## src/rtl/comm_pkg.sv

```systemverilog
// comm_pkg
//   Shared definitions for the transmit/channel/receive chain.
//   - DEF_SAMPLE_W, DEF_SPS, DEF_ERASE_TH : defaults shared with the
//     transmitter and channel benches
//   - sample_t    : one signed channel sample
//   - det_state_e : receive-side symbol detector states
package comm_pkg;

  localparam int DEF_SAMPLE_W  = 16;
  localparam int DEF_SPS       = 8;
  localparam int DEF_ERASE_TH  = 64;

  typedef logic signed [DEF_SAMPLE_W-1:0] sample_t;

  typedef enum logic [1:0] {
    IDLE,
    INTEGRATE,
    DUMP
  } det_state_e;

endpackage

```

## src/rtl/decision_buffer.sv

```systemverilog
// decision_buffer
//   One-entry valid/ready output register for detector decisions.
//   Ports:
//     clk, reset      clock and synchronous active-low reset
//     load            a new decision {bit_in, conf_in, acc_in} is offered
//     ready           consumer takes the held decision when valid & ready
//     clear_ovr       clears the sticky overrun flag
//     bit_out, conf_out, acc_out   held decision, stable until consumed
//     valid           register holds a decision
//     overrun         sticky: a decision arrived while the register was full
module decision_buffer #(
  parameter int ACC_W = 19
) (
  input  logic                    clk,
  input  logic                    reset,
  input  logic                    load,
  input  logic                    bit_in,
  input  logic                    conf_in,
  input  logic signed [ACC_W-1:0] acc_in,
  input  logic                    ready,
  input  logic                    clear_ovr,
  output logic                    bit_out,
  output logic                    conf_out,
  output logic signed [ACC_W-1:0] acc_out,
  output logic                    valid,
  output logic                    overrun
);

  logic consume;
  logic accept;
  logic drop;

  // A load is accepted when the slot is empty or is being emptied on the
  // same edge; otherwise the incoming decision is lost.
  assign consume = valid & ready;
  assign accept  = load & (~valid | consume);
  assign drop    = load & valid & ~ready;

  // Data is only rewritten on an accepted load, so it stays stable while the
  // consumer stalls. A drop beats a simultaneous clear of overrun.
  always_ff @(posedge clk) begin
    if (!reset) begin
      valid    <= 1'b0;
      bit_out  <= 1'b0;
      conf_out <= 1'b0;
      acc_out  <= '0;
      overrun  <= 1'b0;
    end else begin
      if (accept) begin
        valid    <= 1'b1;
        bit_out  <= bit_in;
        conf_out <= conf_in;
        acc_out  <= acc_in;
      end else if (consume) begin
        valid <= 1'b0;
      end

      if (drop) begin
        overrun <= 1'b1;
      end else if (clear_ovr) begin
        overrun <= 1'b0;
      end
    end
  end

endmodule

```

## src/rtl/integrate_dump_detector.sv

```systemverilog
// integrate_dump_detector
//   Integrate-and-dump symbol detector after the channel block. Sums SPS
//   samples per symbol, slices the sum into a hard bit and a confidence flag
//   and hands decisions to the decoder over valid/ready.
//   Ports:
//     CLOCK_50        system clock (rising edge)
//     reset           synchronous active-low reset
//     enable          0 flushes the integrator back to IDLE
//     sample_in       signed channel sample, qualified by sample_valid
//     sym_start       with sample_valid: first sample of a symbol
//     bit_out         decided bit (sum >= 0 -> 1)
//     bit_conf        1 when |sum| >= ERASE_TH
//     acc_out         integrator sum behind bit_out
//     bit_valid       output register holds a decision; bit_ready accepts it
//     sync_err        one-cycle pulse on a mid-symbol sym_start
//     overrun         sticky dropped-decision flag, cleared by clear_ovr
module integrate_dump_detector
  import comm_pkg::*;
#(
  parameter int SAMPLE_W = DEF_SAMPLE_W,
  parameter int SPS      = DEF_SPS,
  parameter int ACC_W    = SAMPLE_W + $clog2(SPS),
  parameter int ERASE_TH = DEF_ERASE_TH
) (
  input  logic                       CLOCK_50,
  input  logic                       reset,
  input  logic                       enable,
  input  logic signed [SAMPLE_W-1:0] sample_in,
  input  logic                       sample_valid,
  input  logic                       sym_start,
  output logic                       bit_out,
  output logic                       bit_conf,
  output logic signed [ACC_W-1:0]    acc_out,
  output logic                       bit_valid,
  input  logic                       bit_ready,
  output logic                       sync_err,
  output logic                       overrun,
  input  logic                       clear_ovr
);

  localparam int CNT_W = $clog2(SPS + 1);
  localparam logic [CNT_W-1:0]        LAST_CNT = CNT_W'(SPS - 1);
  localparam logic signed [ACC_W-1:0] TH_POS   = ACC_W'(ERASE_TH);
  localparam logic signed [ACC_W-1:0] TH_NEG   = -TH_POS;

  det_state_e              state;
  det_state_e              state_nxt;
  logic [CNT_W-1:0]        cnt;
  logic [CNT_W-1:0]        cnt_nxt;
  logic signed [ACC_W-1:0] acc;
  logic signed [ACC_W-1:0] acc_nxt;
  logic signed [ACC_W-1:0] sample_ext;
  logic                    sync_err_nxt;
  logic                    dump_now;

  logic                    dec_load;
  logic                    dec_bit;
  logic                    dec_conf;
  logic signed [ACC_W-1:0] dec_acc;

  assign sample_ext = {{(ACC_W - SAMPLE_W){sample_in[SAMPLE_W-1]}}, sample_in};

  // Next-state logic. While in DUMP, acc still holds the finished symbol sum.
  // A sample arriving in DUMP opens the next symbol, so symbols run back to
  // back without further sym_start. A sym_start on an empty integrator is a
  // normal first sample, not a resync.
  always_comb begin
    state_nxt    = state;
    cnt_nxt      = cnt;
    acc_nxt      = acc;
    sync_err_nxt = 1'b0;
    dump_now     = 1'b0;

    if (!enable) begin
      state_nxt = IDLE;
      cnt_nxt   = '0;
      acc_nxt   = '0;
    end else begin
      case (state)
        IDLE: begin
          if (sample_valid && sym_start) begin
            acc_nxt   = sample_ext;
            cnt_nxt   = CNT_W'(1);
            state_nxt = INTEGRATE;
          end
        end
        INTEGRATE: begin
          if (sample_valid) begin
            if (sym_start && (cnt != '0)) begin
              acc_nxt      = sample_ext;
              cnt_nxt      = CNT_W'(1);
              sync_err_nxt = 1'b1;
            end else begin
              acc_nxt = acc + sample_ext;
              cnt_nxt = cnt + CNT_W'(1);
              if (cnt == LAST_CNT) begin
                state_nxt = DUMP;
              end
            end
          end
        end
        DUMP: begin
          dump_now  = 1'b1;
          state_nxt = INTEGRATE;
          if (sample_valid) begin
            acc_nxt = sample_ext;
            cnt_nxt = CNT_W'(1);
          end else begin
            acc_nxt = '0;
            cnt_nxt = '0;
          end
        end
        default: begin
          state_nxt = IDLE;
          cnt_nxt   = '0;
          acc_nxt   = '0;
        end
      endcase
    end
  end

  // State, integrator and sync_err registers.
  always_ff @(posedge CLOCK_50) begin
    if (!reset) begin
      state    <= IDLE;
      cnt      <= '0;
      acc      <= '0;
      sync_err <= 1'b0;
    end else begin
      state    <= state_nxt;
      cnt      <= cnt_nxt;
      acc      <= acc_nxt;
      sync_err <= sync_err_nxt;
    end
  end

  // Slicer stage: the decision is captured at the end of DUMP and offered to
  // the output register one edge later, which gives the two-edge latency from
  // the last sample of a symbol to bit_valid.
  always_ff @(posedge CLOCK_50) begin
    if (!reset) begin
      dec_load <= 1'b0;
      dec_bit  <= 1'b0;
      dec_conf <= 1'b0;
      dec_acc  <= '0;
    end else begin
      dec_load <= dump_now;
      if (dump_now) begin
        dec_bit  <= ~acc[ACC_W-1];
        dec_conf <= (acc >= TH_POS) || (acc <= TH_NEG);
        dec_acc  <= acc;
      end
    end
  end

  decision_buffer #(
    .ACC_W (ACC_W)
  ) u_decision_buffer (
    .clk       (CLOCK_50),
    .reset     (reset),
    .load      (dec_load),
    .bit_in    (dec_bit),
    .conf_in   (dec_conf),
    .acc_in    (dec_acc),
    .ready     (bit_ready),
    .clear_ovr (clear_ovr),
    .bit_out   (bit_out),
    .conf_out  (bit_conf),
    .acc_out   (acc_out),
    .valid     (bit_valid),
    .overrun   (overrun)
  );

endmodule
```

## config.mk

```make
export PLATFORM = asap7
export DESIGN_NAME = integrate_dump_detector
export DESIGN_NICKNAME = d
export VERILOG_FILES = /design/src/rtl/comm_pkg.sv /design/src/rtl/decision_buffer.sv /design/src/rtl/integrate_dump_detector.sv
export SDC_FILE = /design/constraint.sdc
export NUM_CORES = 1
export LEC_CHECK = 0
export ABC_CLOCK_PERIOD_IN_PS = 686
export BUFFER_PORTS_ARGS = -buffer_cell BUFx4_ASAP7_75t_R
export CORE_MARGIN = 1.2
export CORE_UTILIZATION = 50
export CORNER = TC
export CTS_CLUSTER_SIZE = 20
export DETAILED_ROUTE_END_ITERATION = 10
export HOLD_SLACK_MARGIN = 2.0
export PLACE_DENSITY = 0.74
export SETUP_SLACK_MARGIN = 40.0
export SLEW_MARGIN = 20
export SYNTH_ARGS = -nofsm -noshare
export SYNTH_HDL_FRONTEND = slang
export SYNTH_HIERARCHICAL = 1
export SYNTH_MINIMUM_KEEP_SIZE = 0
export SYNTH_SLANG_ARGS = --single-unit
```

## constraint.sdc

```tcl
# times in ps, capacitances in fF
create_clock -name CLOCK_50 -period 686 [get_ports CLOCK_50]
set_input_delay 68.6 -clock CLOCK_50 [delete_from_list [all_inputs] [get_ports CLOCK_50]]
set_output_delay 68.6 -clock CLOCK_50 [all_outputs]
set_load 2 [all_outputs]
```

# Word-level counts from Yosys, hierarchy flattened
# Cells that the tools add are included.
# totals
out_inout_bits	24
latchBits	0
in_bits	23
memories	0
ram_bits	0
romBits	0
regBits	71
# classes
div	0
magnitude_cmp	2
bitwise_logic	8
addsub	2
n_reduce_logical	11
n_eq_ne	7
muxes	22
shift	0
mul	0
# ops
operator	count
$mux W19	4
$pmux W19 S3	1
$add A19 B16 Y19	1
$ge A19 B8 Y1 const B	1
$le A19 B7 Y1 const B	1
$mux W4	3
$pmux W4 S3	1
$mux W1	8
$mux W2	4
$ne A2 B2 Y1 const B	4
$reduce_and A4 Y1	2
$pmux W2 S3	1
$add A4 B1 Y4 const B	1
$and A1 B1 Y1	4
$eq A4 B3 Y1 const B	1
$reduce_and A2 Y1	2
$reduce_bool A2 Y1	2
$reduce_bool A4 Y1	1
$not A1 Y1	3
$eq A2 B1 Y1 const B	1
$eq A2 B2 Y1 const B	1
$logic_and A1 B1 Y1	2
$logic_not A2 Y1	1
$logic_or A1 B1 Y1	1
$or A1 B1 Y1	1

# Depth between registers and ports, before layout
# Gate-level depths: netlist of run 1.
# depth
ltp_word	5
ltp_mapped	10

# Hierarchy
# The synthesis of run 1 kept the hierarchy.
# modules_own_cells
module	area_per_inst_um2	seq_area_each_um2	instances	cells_each
integrate_dump_detector	59.924	13.997	1	510
decision_buffer	13.239	6.707	1	101

# Worst setup path before layout of run 1
# OpenSTA, ideal clock, no wires.
# synth_timing
path_type	register to register
from	reg acc[0]
to	reg acc[14]
setup_time_ps	21.4
synth_period_minus_slack_ps	365.6
setup_slack_ps	320.4
t_arrival_ps	344.2
n_path_buf	0
stages_incl_launch_ff	11
path_cell_list	DFFHQNx1 -> INVx1 -> NAND2x1 -> FAx1 -> AO21x1 -> AO221x1 -> AND3x1 -> OA211x2 -> OR4x1 -> AO21x1 -> NAND3x1
# synth_between
elab_chain_len	4
# synth_rtl
item	line	text
from (decl)	integrate_dump_detector.sv:50	logic signed [ACC_W-1:0] acc;
from (signal assigned)	integrate_dump_detector.sv:132	acc <= acc_nxt;
$add A19 B16 Y19	integrate_dump_detector.sv:94	acc_nxt = acc + sample_ext;
$mux W19	integrate_dump_detector.sv:89	if (sym_start && (cnt != '0)) begin
$mux W19	integrate_dump_detector.sv:88	if (sample_valid) begin
$pmux W19 S3	integrate_dump_detector.sv:79	case (state)
# No other way between the ends. The select of a mux whose other input is x is not followed.
# A chain may end at the register's enable or synchronous reset.

# Worst setup path in the final report of run 1
# Ends and elaborated chain as after synthesis.

==> results_dict.tcl, run 1 <==
set metrics [dict create \
    p_sw_mw 0.0806 \
    postCtsHoldBufs 0 \
    grt_max_degree 47 \
    synth-xor-area-share_pct 4.40 \
    dieHeight_um 14.5 \
    seq_area_frac_synth_pct 28.3 \
    fp-row-count 44 \
    setup_tns_ps 0 \
    drt_iter0_drc 215 \
    antenna_cells 0 \
    cp-start-kind "flip-flop" \
    core-area_um2 143 \
    crit_chain "INVx1 > NAND2x1 > FAx1 > AO21x1 > AO221x1 > AND3x1 > OA211x2 > OR4x1 > AO21x1 > NAND3x1" \
    synth_fa_ha_area_share_pct 0.817 \
    fin_nets 656 \
    port_buffers 46 \
    clock_power_share_pct 41.4 \
    cts_max_path_buffers 2 \
    wirelength_um 1490 \
    cts.clk_slew.worst_paths_ps 28 \
    wl_per_cell_um 2.05 \
    p_int_mw 0.217 \
    hold-path-cell-count 2 \
    postSynthAreaPerCell_um2 0.120 \
    maxCapViolCount 0 \
    clockRootBuffer "BUFx4" \
    post-place-ws_ps 299 \
    cp_common_cell "AO21x1" \
    cp.arrival_ps 444 \
    cts_tree "built" \
    drtAntennaViolNets 0 \
    critPathKind "reg -> reg" \
    power.leakage_nw 79.4 \
    drv_slew 0 \
    maxSlewHeadroom_pct 35.8 \
    synth_comb_area_leader "compound AO/OA/AOI/OAI gates" \
    power_frac_comb_pct 15.8 \
    fin_skew_ps 4.73 \
    power_density_nw_per_um2 3700 \
    max_slew.worst_pin.slew_ps 205 \
    yosys.area_share.simple_pct 25.9 \
    viasPerCell 7.67 \
    fmax_mhz 2550 \
    crit_fanout 5 \
    p_sw_share_pct 27.1 \
    synth.distinct_cells 44 \
    timing.final.hold_violations 0 \
    die_area_um2 210 \
    syn_inst 611 \
    peakVddDrop_mv 1.32 \
    rsz0062_at_grt "false" \
    yosysWarnings 33 \
    hp-class "in -> reg" \
    setup_violations 0 \
    cpMaxStageDelayCell "DFFHQNx1" \
    grt-ovfl-total 0 \
    clock_latency_ps 66 \
    synth_nets 635 \
    min_period_over_period_pct 57.1 \
    dpl.hpwl_um 1070 \
    setup_slack_ps 294 \
    async_flop_share_pct 0 \
    grt_pass1_wl_um 2380 \
    period_needed_ps 392 \
    post-cts-setup-buffer-count 0 \
    ys_ff_latch 71 \
    netlist_area_um2 73.2 \
    clock_sinks 71 \
    areaGrowthSynthToFinish_pct 9.79 \
    synthFlopType "DFFHQNx1" \
    crit_required_ps 738 \
    cts_buffers 9 \
    initial_core_util_pct 51.1 \
    die_w_um 14.5 \
    reg2reg_depth 10 \
    route.detailed.drc 0 \
    drive_above_1_share_pct 38.9 \
    cts-resized-gates 0 \
    end_kind "flip-flop" \
    synth_compound_gate_area_share_pct 30.8 \
    htreeDepth 3 \
    status "finished clean" \
    cpPeakStageDelay_ps 74 \
    grt_usage_pct 8.66 \
    drt-pass1-iter-count 4 \
    io_pins 47 \
    vias 5562 \
    gp_congestion 0.557 \
    grt_pass1_vias 5044 \
    p_seq_share_pct 42.7 \
]
==> path summary, 6_finish.rpt <==
kind,end,startpoint,slack (ps)
min reg2reg,u_decision_buffer/valid$_SDFFE_PN0P_,dec_load$_SDFF_PN0_,71
max reg2reg,acc[14]$_SDFFE_PN0P_,acc[0]$_SDFFE_PN0P_,294
min,sync_err$_SDFF_PN0_,sample_valid,28
max,acc[14]$_SDFFE_PN0P_,acc[0]$_SDFFE_PN0P_,294
==> power groups by stage <==
stage	logic, mW	clock network [mW]	registers, mW
6_report	0.0471	0.123	0.127
5_1_grt	0.0489	0.129	0.127
4_1_cts	0.0467	0.124	0.127
3_5_place_dp	0.0465	0	0.132
3_3_place_gp	0.0461	0	0.132
2_1_floorplan	0.0408	0	0.130
==> through the flow <==
stage	total power [mW]	instances	utilization [%]	hold WS, ps	cell area, µm²
after floorplan	0.171	611	-	70.7	73.2
after global placement	0.178	709	54.1	73.9	77.5
after detailed placement	0.179	709	54.1	74.7	77.5
after CTS	0.298	725	56.1	27.8	80.3
after global routing	0.305	725	56.1	26.1	80.3
final	0.297	725	56.1	28.3	80.3
==> routing by layer <==
| metal | GRT usage, % | vias up | share of wire (%) | wire length (µm) |
|---|---|---|---|---|
| M1 | - | 2185 | - | - |
| M4 | 1.99 | 32 | 9.7 | 144 |
| M7 | 0 | - | 0 | 0 |
| M5 | 2.69 | 2 | 2.4 | 35 |
| M3 | 16.8 | 338 | 48 | 715 |
| M2 | 20.6 | 3005 | 40 | 591 |
| M6 | 0 | 0 | 0 | 0 |
==> cell usage after synthesis, types with 2 or more instances <==
cell / instances / area, µm²
AND3x1: 28 / 2.45
NOR2x1: 10 / 0.875
AO22x1: 4 / 0.525
OAI21x1: 10 / 1.17
MAJx2: 3 / 0.394
INVx2: 4 / 0.233
AOI211x1: 5 / 0.875
AO221x1: 12 / 1.75
OA31x2: 8 / 1.75
AND5x1: 3 / 0.350
AO31x2: 2 / 0.467
BUFx3: 5 / 0.437
OA21x2: 31 / 3.16
OR4x1: 11 / 1.12
BUFx6f: 3 / 0.437
AOI21x1: 7 / 0.816
AO21x1: 30 / 2.62
OA211x2: 68 / 7.93
XNOR2x2: 18 / 2.89
AOI22x1: 2 / 0.292
AND2x2: 32 / 2.80
BUFx2: 28 / 2.04
NAND2x1: 63 / 5.51
INVx1: 84 / 3.67
OR5x1: 3 / 0.350
OR2x2: 7 / 0.612
AND4x1: 11 / 1.12
NAND3x1: 2 / 0.321
AND4x2: 2 / 0.233
OR3x1: 24 / 2.10
DFFHQNx1: 71 / 20.7
AO211x2: 3 / 0.700
NOR3x1: 6 / 0.962
==> placed cells by master, fill, tap and decap left out, types with 5 or more instances in the layout <==
| cell | synthesis | final |
|---|---|---|
| INVx1 | 84 | 84 |
| DFFHQNx1 | 71 | 71 |
| OA211x2 | 68 | 68 |
| NAND2x1 | 63 | 63 |
| BUFx4 | 1 | 55 |
| AND2x2 | 32 | 32 |
| OA21x2 | 31 | 31 |
| AO21x1 | 30 | 30 |
| AND3x1 | 28 | 28 |
| OR3x1 | 24 | 24 |
| XNOR2x2 | 18 | 18 |
| AO221x1 | 12 | 12 |
| AND4x1 | 11 | 11 |
| OR4x1 | 11 | 11 |
| NOR2x1 | 10 | 10 |
| OAI21x1 | 10 | 10 |
| OA31x2 | 8 | 8 |
| OR2x2 | 7 | 7 |
| AOI21x1 | 7 | 7 |
| NOR3x1 | 6 | 6 |
| AOI211x1 | 5 | 5 |
==> cell families (layout without fill, tap and decap cells) <==
| family | after synthesis | after routing |
|---|---|---|
| AOI/OAI and AO/OA | 185 | 185 |
| xor gates and xnor gates | 20 | 20 |
| adders and majority gates | 4 | 4 |
| buffers and inverters | 128 | 154 |
| DFF | 71 | 71 |
| and+or+nand+nor | 203 | 203 |
==> critical path, delay by kind of cell, from the launching register on <==
| kind | cells | cell delay [ps] |
|---|---|---|
| compound gates | 4 | 139 |
| fa+ha+maj | 1 | 26 |
| buf+inv | 1 | 24 |
| flops | 1 | 74 |
| simple gates | 4 | 114 |
==> layout make-up <==
cell class              count  area, µm²
multi-input cells         412       45.3
inverters                  90       4.07
repair buffers             48       4.87
clock buffers              12       2.23
well taps                  88       2.57
flip-flops and latches     71       20.7
clock inverters             4      0.627
fillers                   762       62.7
==> state kept, by name, indices dropped and copies added (netlist names) <==
register,cells
acc,19
cnt,4
dec_acc,19
dec_bit,1
dec_conf,1
dec_load,1
state,2
sync_err,1
u_decision_buffer/acc_out,19
u_decision_buffer/bit_out,1
u_decision_buffer/conf_out,1
u_decision_buffer/overrun,1
u_decision_buffer/valid,1
Note: power is estimated with default switching activity, not from simulation.
==> run 2: changes to the inputs <==
ABC_CLOCK_PERIOD_IN_PS = 360   (was 686)
PLACE_DENSITY = 0.77   (was 0.74)
clock period = 360 ps   (was 686 ps; I/O delays follow)
==> results_dict.tcl, run 2 (synthesis gave the netlist of run 1 again) <==
set metrics [dict create \
    drt-pass1-iter-count 4 \
    fp-row-count 44 \
    maxSlewHeadroom_pct 64.2 \
    power.leakage_nw 89.0 \
    grt_pass1_vias 5338 \
    cp-start-kind "flip-flop" \
    crit_chain "INVx2 > NAND2x2 > FAx1 > AO21x1 > AO221x2 > AND3x4 > OA211x2 > OR4x1 > AO21x1 > NAND3x1" \
    p_int_mw 0.389 \
    port_buffers 46 \
    place_area_um2 79.7 \
    drive_above_1_share_pct 45.2 \
    grt_pass1_wl_um 2470 \
    cts.clk_slew.worst_paths_ps 23 \
    crit_family "compound AO/OA/AOI/OAI gates" \
    power_frac_comb_pct 19.8 \
    end_kind "flip-flop" \
    cts_buffers 9 \
    maxCapViolCount 0 \
    crit_buf_inv 1 \
    initial_core_util_pct 51.1 \
    die_w_um 14.5 \
    peakVddDrop_mv 1.98 \
    cpMaxStageDelayCell "DFFHQNx1" \
    fill_cells 712 \
    die_area_um2 210 \
    cts_max_path_buffers 2 \
    top_layer_used "M5" \
    min_period_over_period_pct 98.6 \
    crit_required_ps 410 \
    fin_area_um2 84.7 \
    io_pins 47 \
    grt_usage_pct 8.98 \
    cpPeakStageDelay_ps 61 \
    mostFrequentLayoutCell "INVx1" \
    place_inst 733 \
    drtAntennaViolNets 0 \
    period_needed_ps 355 \
    final_cell_mix "INVx1 (80), DFFHQNx1 (69), OA211x2 (68)" \
    wl_per_cell_um 1.99 \
    route.detailed.drc 0 \
    fin_skew_ps 4.00 \
    drv_slew 0 \
    wl_m3_um 773 \
    rsz0062_at_grt "true" \
    dpl.hpwl_um 1120 \
    total_power_mw 0.528 \
    drt-m2-wl_um 588 \
    clock_power_share_pct 34.9 \
    clockRootBuffer "BUFx4" \
    max_slew.worst_pin.slew_ps 115 \
    htreeDepth 3 \
    p_sw_share_pct 26.3 \
    viasPerCell 7.59 \
    crit_fanout 4 \
    core-area_um2 143 \
    areaGrowthSynthToFinish_pct 15.8 \
    wl_m4_um 149 \
    fmax_mhz 2820 \
    hold-path-cell-count 3 \
    clock_sinks 71 \
    gp_congestion 0.552 \
    power_density_nw_per_um2 6230 \
    grt_max_degree 47 \
    cp.depth 10 \
    fin_nets 708 \
    status "finished clean" \
    fin_cells 776 \
    cp_common_cell "AO21x1" \
    drt_iter0_drc 160 \
    clock_latency_ps 64 \
    vias 5891 \
    p_sw_mw 0.139 \
    reg2reg_depth 10 \
    setup_violations 0 \
    dieHeight_um 14.5 \
    cts_tree "built" \
    grt-ovfl-total 0 \
    p_seq_share_pct 45.2 \
    cp.arrival_ps 405 \
    fin_util_pct 59.2 \
    largestRegisters "acc x19, dec_acc x19, u_decision_buffer/acc_out x19" \
    hp-class "in -> reg" \
    antenna_cells 0 \
    critPathKind "reg -> reg" \
    timing.final.hold_violations 0 \
    wirelength_um 1550 \
]
## run 2: power groups by stage
stage               logic, mW  registers, mW  clock network, mW
CTS                     0.102          0.239              0.185
global placement       0.0952          0.249                  0
detailed placement     0.0963          0.249                  0
floorplan              0.0777          0.248                  0
global route            0.108          0.239              0.193
finish                  0.105          0.239              0.184
## run 2: per-layer routing
layer,up-vias,GRT usage (%)
M1,2288,-
M2,3207,20.6
M3,354,18.5
M4,42,1.82
M5,0,2.53
M6,0,0
M7,-,0
## run 2: area by class of cell
cell class              instances  area, µm²  share of cell area (%)
repair buffers                100       9.64                    11.4
inverters                      90       4.13                    4.87
clock inverters                 1     0.0729                  0.0860
clock buffers                  14       1.91                    2.25
well taps                      88       2.57                    3.03
flip-flops and latches         71       20.7                    24.5
multi-input cells             412       45.7                    53.9
## run 2: worst paths after layout
check / start / end / slack, ps
setup / recovery: acc[0]$_SDFFE_PN0P_ / acc[14]$_SDFFE_PN0P_ / 5
hold / removal: sym_start / cnt[1]$_SDFFE_PN0P_ / 10
setup reg to reg: acc[0]$_SDFFE_PN0P_ / acc[14]$_SDFFE_PN0P_ / 5
hold reg to reg: dec_acc[18]$_SDFFE_PN0P_ / u_decision_buffer/acc_out[18]$_SDFFE_PN0P_ / 73
## run 2: per-stage QoR
| stage | hold slack (ps) | setup slack, ps | TNS [ps] |
|---|---|---|---|
| finish | 10.5 | 5.05 | 0 |
| detailed placement | 69.1 | 1.50 | 0 |
| floorplan | 38.1 | 2.62 | 0 |
| global route | 6.57 | -1.05 | -1.05 |
| CTS | 7.78 | 8.10 | 0 |
| global placement | 69.4 | 7.35 | 0 |
## run 2: worst reg2reg max path, stage delays in order (launching register included)
cell and delay [ps]:
DFFHQNx1 61, INVx2 15, NAND2x2 16, FAx1 22, AO21x1 31, AO221x2 44, AND3x4 30, OA211x2 33
OR4x1 44, AO21x1 27, NAND3x1 17
## run 2: what timing repair did
action                                 4_1_cts  5_1_grt
pin swaps                                   19       16
resized for setup                            3        7
hold buffers                                 1        0
setup buffers                               22        5
endpoints found under the hold margin        1        0
cloned                                       0        0
setup endpoints to repair                   12       14
==> run 3: changes to the inputs <==
ABC_CLOCK_PERIOD_IN_PS = 430   (was 360)
CORE_UTILIZATION = 45   (was 50)
PLACE_DENSITY = 0.69   (was 0.77)
clock period = 430 ps   (was 360 ps; I/O delays follow)
==> results_dict.tcl, run 3 (synthesis gave the netlist of run 1 again) <==
set metrics [dict create \
    viasPerCell 7.61 \
    initial_core_util_pct 46.4 \
    setup_slack_ps 58.8 \
    grt_usage_pct 7.97 \
    power_density_nw_per_um2 5720 \
    rsz0062_at_grt "false" \
    end_kind "flip-flop" \
    p_int_mw 0.341 \
    clock_sinks 71 \
    cts-resized-gates 0 \
    drtAntennaViolNets 0 \
    maxCapViolCount 0 \
    hold_slack_ps 6.30 \
    drt_iter0_drc 190 \
    p_seq_share_pct 43.8 \
    largestRegisters "acc x19, dec_acc x19, u_decision_buffer/acc_out x19" \
    port_buffers 46 \
    crit_fanout 4 \
    p_sw_mw 0.120 \
    mostFrequentLayoutCell "INVx1" \
    wirelength_um 1500 \
    post-place-ws_ps 45.4 \
    wl_per_cell_um 2.04 \
    timing.final.hold_violations 0 \
    grt_max_degree 47 \
    dpl.hpwl_um 1090 \
    cts_buffers 9 \
    setup_tns_ps 0 \
    drive_above_1_share_pct 39.5 \
    core-area_um2 158 \
    htreeDepth 3 \
    areaGrowthSynthToFinish_pct 10.2 \
    fin_skew_ps 5.22 \
    fp-row-count 46 \
    crit_required_ps 483 \
    grt_pass1_wl_um 2370 \
    gp_congestion 0.557 \
    clock_power_share_pct 39.6 \
    die_area_um2 230 \
    cts.clk_slew.worst_paths_ps 25 \
    io_pins 47 \
    die_w_um 15.2 \
    vias 5590 \
    max_slew.worst_pin.slew_ps 126 \
    clock_latency_ps 65 \
    cts_tree "built" \
    min_period_over_period_pct 86.3 \
    p_sw_share_pct 26.0 \
    critPathKind "reg -> reg" \
    dieHeight_um 15.2 \
    final_cell_mix "INVx1 (84), DFFHQNx1 (71), OA211x2 (68)" \
    cp-start-kind "flip-flop" \
    grt_pass1_vias 4932 \
    power_frac_comb_pct 16.6 \
    fin_util_pct 51.1 \
    maxSlewHeadroom_pct 60.7 \
    drt-pass1-iter-count 4 \
    status "finished clean" \
    cts_max_path_buffers 2 \
    power.leakage_nw 80.3 \
    hp-class "in -> reg" \
    setup_violations 0 \
    period_needed_ps 371 \
    fin_nets 662 \
    fmax_mhz 2690 \
    peakVddDrop_mv 2.28 \
    antenna_cells 0 \
    drv_slew 0 \
    total_power_mw 0.461 \
    route.detailed.drc 0 \
    grt-ovfl-total 0 \
    clockRootBuffer "BUFx4" \
    cp.arrival_ps 424 \
]
run 3: cell types whose count changed in the layout (fill, tap and decap cells not counted), sizes merged:
cell,previous run,this run
BUF,114,69
run 3: power groups by stage:
stage / registers (mW) / logic, mW / clock network (mW)
after floorplan: 0.208 / 0.0650 / 0
after global placement: 0.210 / 0.0752 / 0
after detailed placement: 0.210 / 0.0756 / 0
after CTS: 0.202 / 0.0759 / 0.184
after global routing: 0.202 / 0.0798 / 0.190
final: 0.202 / 0.0767 / 0.183
run 3: through the flow:
stage | instances | cell area [µm²]
after global placement | 717 | 78.0
after floorplan | 611 | 73.2
after global routing | 735 | 80.6
after CTS | 733 | 80.4
after detailed placement | 717 | 78.0
final | 735 | 80.6
run 3: cell type report:
type | instances | area (µm²)
Clock buffer | 15 | 2.35
Clock inverter | 1 | 0.102
Fill cell | 810 | 77.0
Inverter | 90 | 4.07
Multi-Input combinational cell | 412 | 45.3
Sequential cell | 71 | 20.7
Tap cell | 92 | 2.68
Timing Repair Buffer | 54 | 5.45
run 3: path summary, 6_finish.rpt:
check / start / to / depth (start not counted) / slack, ps
worst min register to register: dec_acc[9]$_SDFFE_PN0P_ / u_decision_buffer/acc_out[9]$_SDFFE_PN0P_ / 2 / 74
worst min-delay path: sample_valid / sync_err$_SDFF_PN0_ / 2 / 6
worst max register to register: acc[0]$_SDFFE_PN0P_ / acc[16]$_SDFFE_PN0P_ / 10 / 59
worst max-delay path: acc[0]$_SDFFE_PN0P_ / acc[16]$_SDFFE_PN0P_ / 10 / 59
run 3: worst max-delay path: stages (launching register included):
cell	delay, ps
DFFHQNx1	61
INVx1	22
NAND2x1	15
FAx1	30
AO21x1	27
AO221x1	42
AND4x1	46
OA31x2	33
AO211x2	24
AND5x1	43
OR3x1	17
run 3: repair_timing:
item	4_1_cts	5_1_grt
setup buffers	0	2
endpoints found under the setup margin	0	3
hold buffers	0	0
run 3: per-layer routing:
layer  up-vias  wire [µm]  GRT usage [%]
M5           0         38           2.04
M2        3050        618           19.0
M3         308        702           15.3
M7           -          0              0
M4          36        142           2.37
M6           0          0              0
M1        2196          -              -
